File: config.mk
export PLATFORM = ihp-sg13g2
export DESIGN_NAME = nrzi_rx
export DESIGN_NICKNAME = d
export VERILOG_FILES = /design/src/rtl/usb_pkg.sv /design/src/rtl/counter.sv /design/src/rtl/nrzi_rx.sv
export SDC_FILE = /design/constraint.sdc
export NUM_CORES = 1
export LEC_CHECK = 0
export BUFFER_PORTS_ARGS = -buffer_cell sg13g2_buf_4
export CORE_MARGIN = 30
export CORE_UTILIZATION = 35
export CTS_BUF_LIST = sg13g2_buf_4
export CTS_CLUSTER_SIZE = 5
export DETAILED_ROUTE_END_ITERATION = 8
export SLEW_MARGIN = 15
export SYNTH_ARGS = -nofsm -noshare
export SYNTH_HDL_FRONTEND = slang
export SYNTH_SLANG_ARGS = --single-unit
File: constraint.sdc
create_clock -name clk -period 2.1 [get_ports clk]
set_clock_uncertainty 0.1 [all_clocks]
set_input_delay 0.105 -clock clk [delete_from_list [all_inputs] [get_ports clk]]
set_output_delay 0.105 -clock clk [all_outputs]
set_load 0.005 [all_outputs]
File: src/rtl/usb_pkg.sv
// Shared USB line-level types: line states from the differential pair,
// the NRZI receiver FSM states and the default packet length limit.
package usb_pkg;

  localparam int USB_MAX_BITS = 1200;

  typedef enum logic [1:0] {
    J   = 2'd0,
    K   = 2'd1,
    SE0 = 2'd2,
    SE1 = 2'd3
  } line_t;

  typedef enum logic [1:0] {
    IDLE = 2'd0,
    RECV = 2'd1,
    EOP1 = 2'd2,
    EOP2 = 2'd3
  } state_t;

  function automatic line_t line_decode(input logic dp, input logic dm);
    case ({dp, dm})
      2'b10:   return J;
      2'b01:   return K;
      2'b00:   return SE0;
      default: return SE1;
    endcase
  endfunction

endpackage

File: src/rtl/counter.sv
// Saturating up/down counter with clear and increment controls.
// When clear and increment coincide, the count restarts at one step from zero.
module counter #(
  parameter int             W   = 8,
  parameter logic [W-1:0]   MAX = '1
) (
  input  logic         clk,
  input  logic         rst,
  input  logic         up,
  input  logic         inc_cnt,
  input  logic         clr_cnt,
  output logic [W-1:0] cnt
);

  always_ff @(posedge clk) begin
    if (rst) begin
      cnt <= '0;
    end else if (clr_cnt) begin
      cnt <= (inc_cnt && up) ? W'(1) : '0;
    end else if (inc_cnt) begin
      if (up) begin
        if (cnt != MAX) cnt <= cnt + 1'b1;
      end else begin
        if (cnt != '0) cnt <= cnt - 1'b1;
      end
    end
  end

endmodule

File: src/rtl/nrzi_rx.sv
// NRZI receive decoder and line-state tracker: frames packets from the first
// K after idle to EOP and flags SE1, malformed EOP and babble as line errors.
module nrzi_rx
  import usb_pkg::*;
#(
  parameter int MAX_BITS = USB_MAX_BITS
) (
  input  logic       clk,
  input  logic       rst,
  input  logic       dp,
  input  logic       dm,
  output logic       outb,
  output logic       recving,
  output logic       eop,
  output logic       err,
  output logic [1:0] fsm_state,
  output logic       prev_k
);

  localparam int CW = $clog2(MAX_BITS + 1);
  localparam logic [CW-1:0] MAX_CNT = CW'(MAX_BITS);

  state_t        state;
  line_t         prev;
  line_t         line;
  logic [CW-1:0] bitcnt;
  logic          start;
  logic          clr_cnt;
  logic          inc_cnt;

  assign line      = line_decode(dp, dm);
  assign fsm_state = state;
  assign prev_k    = (prev == K);

  // bitcnt includes the packet's first bit, so it equals the number of bits
  // already delivered; a J/K arriving when it is at MAX_BITS is babble.
  assign start   = (state == IDLE) && (line == K);
  assign clr_cnt = start;
  assign inc_cnt = start || ((state == RECV) && ((line == J) || (line == K)));

  counter #(
    .W   (CW),
    .MAX (MAX_CNT)
  ) u_bitcnt (
    .clk     (clk),
    .rst     (rst),
    .up      (1'b1),
    .inc_cnt (inc_cnt),
    .clr_cnt (clr_cnt),
    .cnt     (bitcnt)
  );

  // outb carries a decoded bit only while recving is high; otherwise it holds.
  always_ff @(posedge clk) begin
    if (rst) begin
      state   <= IDLE;
      prev    <= J;
      outb    <= 1'b1;
      recving <= 1'b0;
      eop     <= 1'b0;
      err     <= 1'b0;
    end else begin
      eop <= 1'b0;
      err <= 1'b0;
      case (state)
        IDLE: begin
          case (line)
            K: begin
              state   <= RECV;
              prev    <= K;
              outb    <= 1'b0;
              recving <= 1'b1;
            end
            SE1:     err <= 1'b1;
            default: ;
          endcase
        end
        RECV: begin
          case (line)
            J, K: begin
              if (bitcnt == MAX_CNT) begin
                err     <= 1'b1;
                recving <= 1'b0;
                state   <= IDLE;
                prev    <= J;
              end else begin
                outb <= (line == prev);
                prev <= line;
              end
            end
            SE0: begin
              state   <= EOP1;
              recving <= 1'b0;
            end
            default: begin
              err     <= 1'b1;
              recving <= 1'b0;
              state   <= IDLE;
              prev    <= J;
            end
          endcase
        end
        EOP1: begin
          if (line == SE0) begin
            state <= EOP2;
          end else begin
            err   <= 1'b1;
            state <= IDLE;
            prev  <= J;
          end
        end
        default: begin
          if (line != SE0) begin
            if (line == J) eop <= 1'b1;
            else           err <= 1'b1;
            state <= IDLE;
            prev  <= J;
          end
        end
      endcase
    end
  end

endmodule

==> key figures, run 1 <==
Run status
  – Status: finished, final reports clean

Floorplan
  – Site Rows: 19
  – Tap cells: 0
  – Core box area: 5210 um^2
  – Die Area: 17700 um^2
  – Num ports: 11
  – Die Y: 133 um
  – Die W: 133 um
  – Initial Utilization: 0.359

STA
  – Tcrit/Tclk final: 0.717
  – Period minus WS final: 1.51 ns
  – Slew headroom: 0.898
  – Setup violators final: 0
  – Measured slew at the worst slew-check pin: 0.256 ns
  – Unrepaired setup endpoints after global routing: no
  – Setup TNS: 0 ns
  – Final Hold Fails: 0
  – Slew Viols, Final: 0
  – Max-fanout violation count: 0
  – Achievable Freq: 0.664 GHz

Drt
  – Total wire length: 2940 um
  – DR vias/cell: 5.68
  – Via Count: 857
  – Pre-antenna DRT Iters: 4
  – Iter 0 DRT Violations: 62
  – Final ANT Viol Nets: 0
  – Post-route DRC: 0
  – DR WL/cell: 19.5 um

Synth
  – Synth cell types: 28
  – Synth top area share: 0.471
  – Synth top area cells: dfrbpq_1, a21oi_1, nor2_1, or3_1, nand2_1
  – Syn avg cell area: 16.0 um^2
  – Xor and xnor area share after synthesis: 0.0466
  – Mapped Cells: 117
  – Yosys top cell by area: dfrbpq_1
  – Post-synthesis sequential area ratio: 0.471
  – Mux share of post-synthesis cell area: 0.00970
  – Synthesis-stage register bit count: 18
  – Fraction of the mapped netlist area in simple logic gates: 0.265
  – Yosys warnings: 1
  – Largest family of logic cells by synthesized area: simple AND/OR/NAND/NOR gates
  – Post-Syn Area: 1870 um^2
  – Compound-gate portion of the synthesized area: 0.127

Setup path
  – Crit path DAT: 1.48 ns
  – Worst Path Required: 2.07 ns
  – CP Class: input pin to register
  – Worst setup SP type: input pin
  – Worst setup EP type: register
  – Crit Path Max Fanout: 7

Final layout
  – Ant diodes: 0
  – Synthesis-to-layout area growth: 16.7%
  – Share of cells above drive strength 1: 0.0993
  – Nets: 155
  – Core Util, Final: 0.419

Clocking
  – Worst-Skew Late Latency: 0.18 ns
  – CTS tree: built
  – Clk slew on worst S/H paths: 0.04 ns
  – Clock sink count: 18
  – Setup bufs post-CTS: 0
  – Max H-tree Level: 2
  – Num CTS Buffers: 5
  – Max clock buf depth: 2
  – Root Driver: buf_4

Placed design
  – GPL Wtd Cong: 0.485
  – HPWL Detailed: 2270 um
  – IO Port Bufs: 10

Hold path
  – Min-delay worst type: input pin to register

Run
  – Max cap viols: 0

Global routing
  – Grt ovf: 0
  – Vias in the first global route: 822
  – Initial antenna violation count: 0
  – GRT Overall Usage: 0.0247
  – Largest net degree at the start of global routing: 9
  – First-pass GRT wire length: 4840 um

Power
  – LEAKAGE: 196 nW
  – VDD IR max: 1.28 mV
  – Pwr Density: 317 nW/um^2
==> metal layers <==
layer   GRT usage  vias up  routed length, um
Metal1          -      465                  -
Metal2     0.0659      366               1580
Metal3     0.0365       26               1230
Metal4          0        0                130
Metal5          0        -                  0
==> worst max-delay path, cell delays in order <==
cell and delay [ns]:
dlygate4sd3_1 0.36, buf_4 0.09, xnor2_1 0.14, or4_1 0.28, buf_1 0.16, nor3_1 0.14, mux2_1 0.19
==> timing repair <==
item / 4_1_cts / 5_1_grt
resized for setup: 0 / 0
endpoints found under the hold margin: 1 / 0
hold buffers: 1 / 0
setup endpoints to repair: 0 / 0
==> worst paths after layout <==
kind,start,end,slack (ns),cells past startpoint
max,dp,u_bitcnt.cnt[10],0.59,7
min,rst,u_bitcnt.cnt[3],0.07,3
max reg2reg,fsm_state[0],u_bitcnt.cnt[10],0.71,5
min reg2reg,prev[0],prev[0],0.23,2
==> sequential cells by signal, indices dropped and copies added (netlist names) <==
register / cells
err: 1
eop: 1
fsm_state: 2
recving: 1
u_bitcnt.cnt: 11
outb: 1
prev: 1
==> cells by family (layout without fill, tap and decap cells) <==
group                     after synthesis  in the layout
other                                   1             18
muxes                                   1              1
xor gates and xnor gates                6              6
DFF                                    18             18
and+or+nand+nor                        52             52
buffers and inverters                  15             32
AOI/OAI and AO/OA                      24             24
==> cells in the final DEF, fill, tap and decap left out <==
cell type	instances
a21o_1	2
a21oi_1	12
a221oi_1	2
a22oi_1	1
and3_1	2
buf_1	6
buf_4	15
dfrbpq_1	18
dlygate4sd3_1	1
inv_1	10
mux2_1	1
nand2_1	9
nand2b_1	2
nand3_1	3
nand3b_1	2
nand4_1	1
nor2_1	11
nor2b_1	2
nor3_1	4
nor4_1	3
o21ai_1	7
or2_1	4
or3_1	6
or4_1	3
tiehi	18
xnor2_1	3
xor2_1	3
==> power by group <==
part | total, mW | internal (mW) | switching (mW)
logic | 0.0481 | 0.0226 | 0.0255
clock network | 0.167 | 0.0902 | 0.0770
registers | 0.477 | 0.472 | 0.00497
==> synth_stat cells <==
master     n
nor4_1     3
nand2b_1   2
and3_1     2
nand3b_1   2
nor2_1    11
xor2_1     3
o21ai_1    7
buf_4      1
a221oi_1   2
tiehi      1
nor3_1     4
nor2b_1    2
buf_1      3
dfrbpq_1  18
inv_1      8
nand4_1    1
nand2_1    9
or4_1      3
or2_1      4
a21o_1     2
mux2_1     1
buf_16     1
a22oi_1    1
a21oi_1   12
or3_1      6
xnor2_1    3
buf_2      2
nand3_1    3
==> stage by stage <==
step	setup WS [ns]	instances	power [mW]	area, um^2	hold WS, ns
5_1_grt	0.543	151	0.718	2180	0.0845
3_5_place_dp	0.723	143	0.529	2080	0.191
4_1_cts	0.605	151	0.698	2180	0.0713
2_1_floorplan	0.966	134	0.514	1990	0.129
6_report	0.594	151	0.692	2180	0.0724
3_3_place_gp	0.779	143	0.528	2080	0.193
==> final cells by class <==
class	count	area [um^2]
Clock inverter	2	10.9
Multi-Input combinational cell	83	838
Clock buffer	5	72.6
Sequential cell	18	882
Inverter	8	43.5
Fill cell	325	3020
Timing Repair Buffer	17	205
Tie cell	18	131
Power figures use the tool's default switching activity.
==> run 2: changes to the inputs <==
--- a/config.mk
+++ b/config.mk
@@ -5,6 +5,7 @@
 export SDC_FILE = /design/constraint.sdc
 export NUM_CORES = 1
 export LEC_CHECK = 0
+export ABC_AREA = 1
 export BUFFER_PORTS_ARGS = -buffer_cell sg13g2_buf_4
 export CORE_MARGIN = 30
 export CORE_UTILIZATION = 35
==> constraint.sdc (replaced) <==
create_clock -name clk -period 1.35 [get_ports clk]
set_clock_uncertainty 0.1 [all_clocks]
set_input_delay 0.0675 -clock clk [delete_from_list [all_inputs] [get_ports clk]]
set_output_delay 0.0675 -clock clk [all_outputs]
set_load 0.005 [all_outputs]
==> run 2 against run 1 <==
Clock-buffer cell count stayed put. Design area grew 5.2%. Die area grew 1.0%. Register-to-register slack got worse by 0.57 ns. Hold slack got worse by 0.048 ns. First-iteration DRC count fell by 50%. Critical endpoint is now u_bitcnt.cnt[6]. Sequential power increased by 57%. Total power grew 59%.
==> key figures, run 2 <==
Run status
  – Status: finished, final reports clean

Clocking
  – Num CTS Buffers: 5 (unchanged)
  – Max H-tree Level: 2 (unchanged)
  – Clock sink count: 18 (unchanged)
  – Root Driver: buf_4
  – Max clock buf depth: 2 (unchanged)
  – Clk slew on worst S/H paths: 0.04 ns (about the same)
  – Worst-Skew Late Latency: 0.19 ns (about the same)
  – CTS tree: built
  – Setup bufs post-CTS: 0 (unchanged)
  – PostCTS Resize Cnt: 0 (unchanged)

Drt
  – Via Count: 879 (+2.6%)
  – Post-route DRC: 0 (unchanged)
  – Iter 0 DRT Violations: 31 (-50%)
  – Pre-antenna DRT Iters: 4 (unchanged)
  – DR WL/cell: 16.4 um (-16%)
  – DR vias/cell: 4.97 (-12%)
  – Final ANT Viol Nets: 0 (unchanged)
  – Total wire length: 2900 um (-1.3%)

Synth
  – Yosys warnings: 1 (unchanged)
  – Most frequent cell after synthesis: nand2_1
  – Mapped Cells: 140 (+20%)
  – Synth top area cells: dfrbpq_1, nand2_1, nor2_1, a21oi_1, inv_1
  – Synthesis-stage register bit count: 18 (unchanged)
  – Post-synth top cells: nand2_1, dfrbpq_1, inv_1
  – Synth top area share: 0.463 (-0.00854)
  – Synth cell types: 25 (-11%)
  – Synth Flop Type: dfrbpq_1
  – Syn avg cell area: 13.6 um^2 (-15%)
  – Post-synthesis sequential area ratio: 0.463 (-0.00854)
  – Yosys top cell by area: dfrbpq_1
  – Post-Syn Area: 1910 um^2 (+1.8%)

Setup path
  – Reg2reg setup slack: 0.14 ns (-0.57 ns)
  – Crit Path Max Fanout: 6 (-1)
  – Worst setup EP type: register
  – WP buf/inv: 4 (+1)
  – Crit path DAT: 1.23 ns (-0.25 ns)
  – Slowest stage cell on the critical path: dlygate4sd3_1
  – CP Class: input pin to register
  – Max stage delay on crit path: 0.36 ns (about the same)
  – Worst Path Required: 1.32 ns (-0.75 ns)
  – Critical path's top delay family: buffers and inverters
  – Worst setup SP type: input pin
  – Cell Chain, Critical Path: dlygate4sd3_1 > buf_4 > nor2_2 > inv_2 > nand2_2 > nor2b_2 > buf_1 > nand3_1 > a21oi_1

STA
  – Achievable Freq: 0.789 GHz
  – Setup TNS: 0 ns (unchanged)
  – Measured slew at the worst slew-check pin: 0.191 ns (-0.0651 ns)
  – Slew headroom: 0.924 (+0.0260)
  – Max-fanout violation count: 0 (unchanged)
  – Final Hold Fails: 0 (unchanged)
  – Tcrit/Tclk final: 0.939
  – Final setup margin: 0.0824 ns (-0.512 ns)
  – Unrepaired setup endpoints after global routing: no
  – Period minus WS final: 1.27 ns
  – Setup violators final: 0 (unchanged)
  – Slew Viols, Final: 0 (unchanged)

Placed design
  – Setup WS pre-CTS: 0.148 ns (-0.575 ns)
  – GPL Wtd Cong: 0.463 (-4.5%)
  – IO Port Bufs: 10 (unchanged)
  – HPWL Detailed: 2390 um (+5.3%)

Hold path
  – Min-delay worst type: input pin to register

Power
  – Pwr Density: 479 nW/um^2 (+51%)
  – VDD IR max: 2.96 mV (+130%)
  – LEAKAGE: 192 nW (-1.6%)

Final layout
  – Leading cell type in the layout, fill and taps excluded: nand2_1
  – Share of cells above drive strength 1: 0.186 (+0.0871)
  – Nets: 181 (+17%)
  – Synthesis-to-layout area growth: 20.6%
  – Ant diodes: 0 (unchanged)
  – Most flop-heavy register: u_bitcnt.cnt
  – Most frequent cells in the layout: nand2_1, inv_1, dfrbpq_1, tiehi, nor2_1
  – Max FFs per register: 11 (unchanged)

Floorplan
  – Die Area: 17900 um^2 (+1.0%)
  – Tap cells: 0 (unchanged)
  – Initial Utilization: 0.361 (+0.00184)
  – Num ports: 11 (unchanged)
  – Die Y: 134 um (+0.51%)
  – Die W: 134 um (+0.51%)
  – Core box area: 5270 um^2 (+1.3%)
  – Site Rows: 19 (unchanged)

Global routing
  – Grt ovf: 0 (unchanged)
  – Initial antenna violation count: 0 (unchanged)
  – GRT Overall Usage: 0.0248 (+0.0000837)
  – First-pass GRT wire length: 4810 um (-0.60%)
  – Vias in the first global route: 875 (+6.4%)
  – Largest net degree at the start of global routing: 9 (unchanged)

Run
  – Max cap viols: 0 (unchanged)
==> run 2: worst reg2reg max path, stage delays in order, from the launching register on <==
cell and delay (ns):
dfrbpq_1 0.25, inv_1 0.05, nor2_1 0.11, nand2_1 0.09, nor2b_2 0.11, buf_1 0.16, nand3_1 0.12, a21oi_1 0.09
==> run 2: stage by stage <==
stage | power [mW] | hold WS, ns | area [um^2] | utilization | instances
after floorplan | 0.812 | 0.0920 | 2030 | - | 157
after global placement | 0.847 | 0.186 | 2180 | 0.413 | 168
after detailed placement | 0.848 | 0.187 | 2180 | 0.413 | 168
after CTS | 1.11 | 0.0227 | 2300 | 0.436 | 177
after global routing | 1.15 | 0.0431 | 2300 | 0.436 | 177
final | 1.10 | 0.0246 | 2300 | 0.436 | 177
==> run 2: path summary, 6_finish.rpt <==
check	startpoint	endpoint	depth (start not counted)
worst max-delay path	dp	u_bitcnt.cnt[6]	9
worst min-delay path	dm	eop	4
worst max register to register	fsm_state[0]	u_bitcnt.cnt[6]	7
worst min register to register	u_bitcnt.cnt[6]	u_bitcnt.cnt[6]	2
==> run 2: cells by family (layout without fill, tap and decap cells) <==
group / after synthesis / after routing / synth area share
xor gates and xnor gates: 1 / 1 / 0.00762
AOI/OAI and AO/OA: 22 / 22 / 0.118
and+or+nand+nor: 74 / 74 / 0.330
DFF: 18 / 18 / 0.463
buffers and inverters: 24 / 44 / 0.0781
other: 1 / 18 / 0.00381
==> run 2: where the power goes <==
part / internal, mW / switching (mW) / total [mW]
sequential: 0.738 / 0.00924 / 0.747
combinational: 0.0410 / 0.0540 / 0.0950
clock: 0.140 / 0.119 / 0.259
==> run 2: timing repair <==
action,CTS,global route
setup endpoints to repair,0,0
hold endpoints to repair,3,0
hold buffers,2,0
==> run 2: final cells by class <==
cell class	instances	area (um^2)
multi-input combinational	97	867
clock inverter	2	10.9
clock buffer	5	72.6
tie	18	131
inverter	22	134
sequential	18	882
timing repair buffer	15	200
fill	343	2980
==> run 2: layer usage <==
metal   share of wire  up-vias  GRT usage  wire (um)
Metal1              -      512          -          -
Metal2           0.58      359     0.0668       1690
Metal3           0.40        8     0.0360       1160
Metal4          0.017        0          0         50
Metal5              0        -          0          0
==> run 3: changes to the inputs <==
--- a/config.mk
+++ b/config.mk
@@ -7,11 +7,13 @@
 export LEC_CHECK = 0
 export ABC_AREA = 1
 export BUFFER_PORTS_ARGS = -buffer_cell sg13g2_buf_4
+export CORE_ASPECT_RATIO = 0.8
 export CORE_MARGIN = 30
 export CORE_UTILIZATION = 35
 export CTS_BUF_LIST = sg13g2_buf_4
 export CTS_CLUSTER_SIZE = 5
 export DETAILED_ROUTE_END_ITERATION = 8
+export MAX_ROUTING_LAYER = Metal4
 export SLEW_MARGIN = 15
 export SYNTH_ARGS = -nofsm -noshare
 export SYNTH_HDL_FRONTEND = slang
==> run 3 against run 2 <==
First-iteration DRC count rose by 97%. Die area increased by 0.31%. Non-clock buffer count fell by 1. Clock power rose by 2%. Clock-buffer cell count stayed put. Critical path depth shrank 2. Combinational power up 1%. Fmax up 1.9%. Design area shrank 0.63%. Critical path type is now register to register. Largest cell class unchanged. Highest routed layer unchanged.
==> key figures, run 3 (same netlist as run 2, synthesis figures left out) <==
Run status
  – Status: finished, final reports clean

Floorplan
  – Die W: 142 um (+6.5%)
  – Site Rows: 17 (-2)
  – Tap cells: 0 (unchanged)
  – Core box area: 5270 um^2 (unchanged)
  – Die Area: 18000 um^2 (+0.31%)
  – Initial Utilization: 0.361 (unchanged)
  – Num ports: 11 (unchanged)
  – Die Y: 126 um (-5.8%)

STA
  – Measured slew at the worst slew-check pin: 0.220 ns (+0.0299 ns)
  – Final Hold Fails: 0 (unchanged)
  – Slew headroom: 0.912 (-0.0119)
  – Slew Viols, Final: 0 (unchanged)
  – Unrepaired setup endpoints after global routing: no
  – Max-fanout violation count: 0 (unchanged)
  – Achievable Freq: 0.804 GHz (+1.9%)
  – Hold Slack: 0.00513 ns (-0.0194 ns)
  – Period minus WS final: 1.24 ns (-0.0232 ns)
  – Tcrit/Tclk final: 0.922 (-0.0172)
  – Setup violators final: 0 (unchanged)
  – Setup TNS: 0 ns (unchanged)

Final layout
  – Post-Layout Inst Area: 2280 um^2 (-0.63%)
  – Most flop-heavy register: u_bitcnt.cnt
  – Fillers: 338 (-1.5%)
  – Synthesis-to-layout area growth: 19.8%
  – Most frequent cells in the layout: nand2_1, inv_1, dfrbpq_1, tiehi, nor2_1
  – Nets: 180 (-0.55%)
  – Ant diodes: 0 (unchanged)
  – Leading cell type in the layout, fill and taps excluded: nand2_1
  – Max FFs per register: 11 (unchanged)
  – Core Util, Final: 0.433 (-0.00275)
  – Share of cells above drive strength 1: 0.193 (+0.00674)

Global routing
  – Metal4 GRT Util: 0 (unchanged)
  – Metal2 GRT Util: 0.0738 (+0.00701)
  – Grt ovf: 0 (unchanged)
  – Layer with the highest usage: Metal2
  – Initial antenna violation count: 0 (unchanged)
  – GRT Overall Usage: 0.0367 (+0.0119)
  – First-pass GRT wire length: 5290 um (+10%)
  – Largest net degree at the start of global routing: 9 (unchanged)
  – Vias in the first global route: 931 (+6.4%)
  – Metal3 usage: 0.0364 (+0.000337)

Clocking
  – Max H-tree Level: 2 (unchanged)
  – Clk slew on worst S/H paths: 0.04 ns (about the same)
  – Setup bufs post-CTS: 0 (unchanged)
  – Root Driver: buf_4
  – Clock sink count: 18 (unchanged)
  – Worst-Skew Late Latency: 0.19 ns (about the same)
  – CTS tree: built
  – Max clock buf depth: 2 (unchanged)
  – Num CTS Buffers: 5 (unchanged)

Setup path
  – Critical path's top delay family: simple AND/OR/NAND/NOR gates
  – Cell Chain, Critical Path: inv_1 > nor2_1 > nand2_1 > nor2b_2 > buf_1 > nand3_1 > a21oi_1
  – Crit path DAT: 1.21 ns (-0.02 ns)
  – Launch point of the worst path: fsm_state[0]
  – RR Startpoint: fsm_state[0]
  – CP Class: register to register
  – Max stage delay on crit path: 0.25 ns (-0.11 ns)
  – Worst Path Required: 1.32 ns (about the same)
  – Worst setup SP type: register
  – WP buf/inv: 2 (-2)
  – Worst setup EP type: register
  – Crit Path Max Fanout: 7 (+1)
  – Slowest stage cell on the critical path: dfrbpq_1

Drt
  – Routed length on Metal3: 1230 um (+6.3%)
  – Post-route DRC: 0 (unchanged)
  – Final ANT Viol Nets: 0 (unchanged)
  – Total wire length: 3280 um (+13%)
  – Metal4 Wirelength: 86 um (+72%)
  – Iter 0 DRT Violations: 61 (+97%)
  – Via Count: 913 (+3.9%)
  – DR WL/cell: 18.7 um (+14%)
  – DR vias/cell: 5.19 (+4.5%)
  – Wl on Metal2: 1960 um (+16%)
  – Pre-antenna DRT Iters: 4 (unchanged)

Power
  – LEAKAGE: 194 nW (+0.65%)
  – VDD IR max: 4.37 mV (+48%)
  – Pwr Density: 485 nW/um^2 (+1.1%)
  – Tot Pwr: 1.11 mW (+0.48%)

Hold path
  – Min-delay worst type: input pin to register
  – Hold path start: dp

Placed design
  – IO Port Bufs: 10 (unchanged)
  – HPWL Detailed: 2660 um (+12%)
  – Placed Area: 2180 um^2 (about the same)
  – GPL Wtd Cong: 0.553 (+19%)

Run
  – Max cap viols: 0 (unchanged)
-- run 3: cell count changes in the layout (fill, tap and decap cells not counted), sizes merged --
cell | previous run | this run
dlygate4sd3 | 2 | 1
-- run 3: report_power, final --
group / switching (mW) / internal, mW
clock: 0.123 / 0.140
sequential: 0.00938 / 0.738
combinational: 0.0562 / 0.0399
-- run 3: timing repair --
action,CTS,global route
hold endpoints to repair,1,0
hold buffers,1,0
resized for setup,0,0
-- run 3: worst reg2reg max path, stage by stage, from the launching register on --
cell	delay (ns)
dfrbpq_1	0.25
inv_1	0.05
nor2_1	0.12
nand2_1	0.10
nor2b_2	0.09
buf_1	0.18
nand3_1	0.15
a21oi_1	0.10
-- run 3: path summary, 6_finish.rpt --
| kind | depth (start not counted) | to | slack [ns] |
|---|---|---|---|
| hold reg to reg | 2 | u_bitcnt.cnt[1] | 0.21 |
| hold / removal | 3 | err | 0.005 |
| setup / recovery | 7 | u_bitcnt.cnt[6] | 0.11 |
| setup reg to reg | 7 | u_bitcnt.cnt[6] | 0.11 |
-- run 3: cell type report --
| type | instances | area [um^2] | share of cell area |
|---|---|---|---|
| multi-input combinational | 97 | 867 | 0.380 |
| clock inverter | 2 | 10.9 | 0.00477 |
| tie | 18 | 131 | 0.0572 |
| inverter | 22 | 134 | 0.0588 |
| sequential | 18 | 882 | 0.386 |
| clock buffer | 5 | 72.6 | 0.0318 |
| timing repair buffer | 14 | 185 | 0.0811 |
-- run 3: metal layers --
layer   vias to the layer above  share of wire
Metal4                        0          0.026
Metal5                        -              0
Metal3                       24           0.38
Metal2                      380           0.60
Metal1                      509              -
-- run 3: stage by stage --
stage | std cells | setup WS [ns]
2_1_floorplan | 157 | 0.341
3_3_place_gp | 168 | 0.149
3_5_place_dp | 168 | 0.104
4_1_cts | 176 | 0.0913
5_1_grt | 176 | 0.0143
6_report | 176 | 0.106
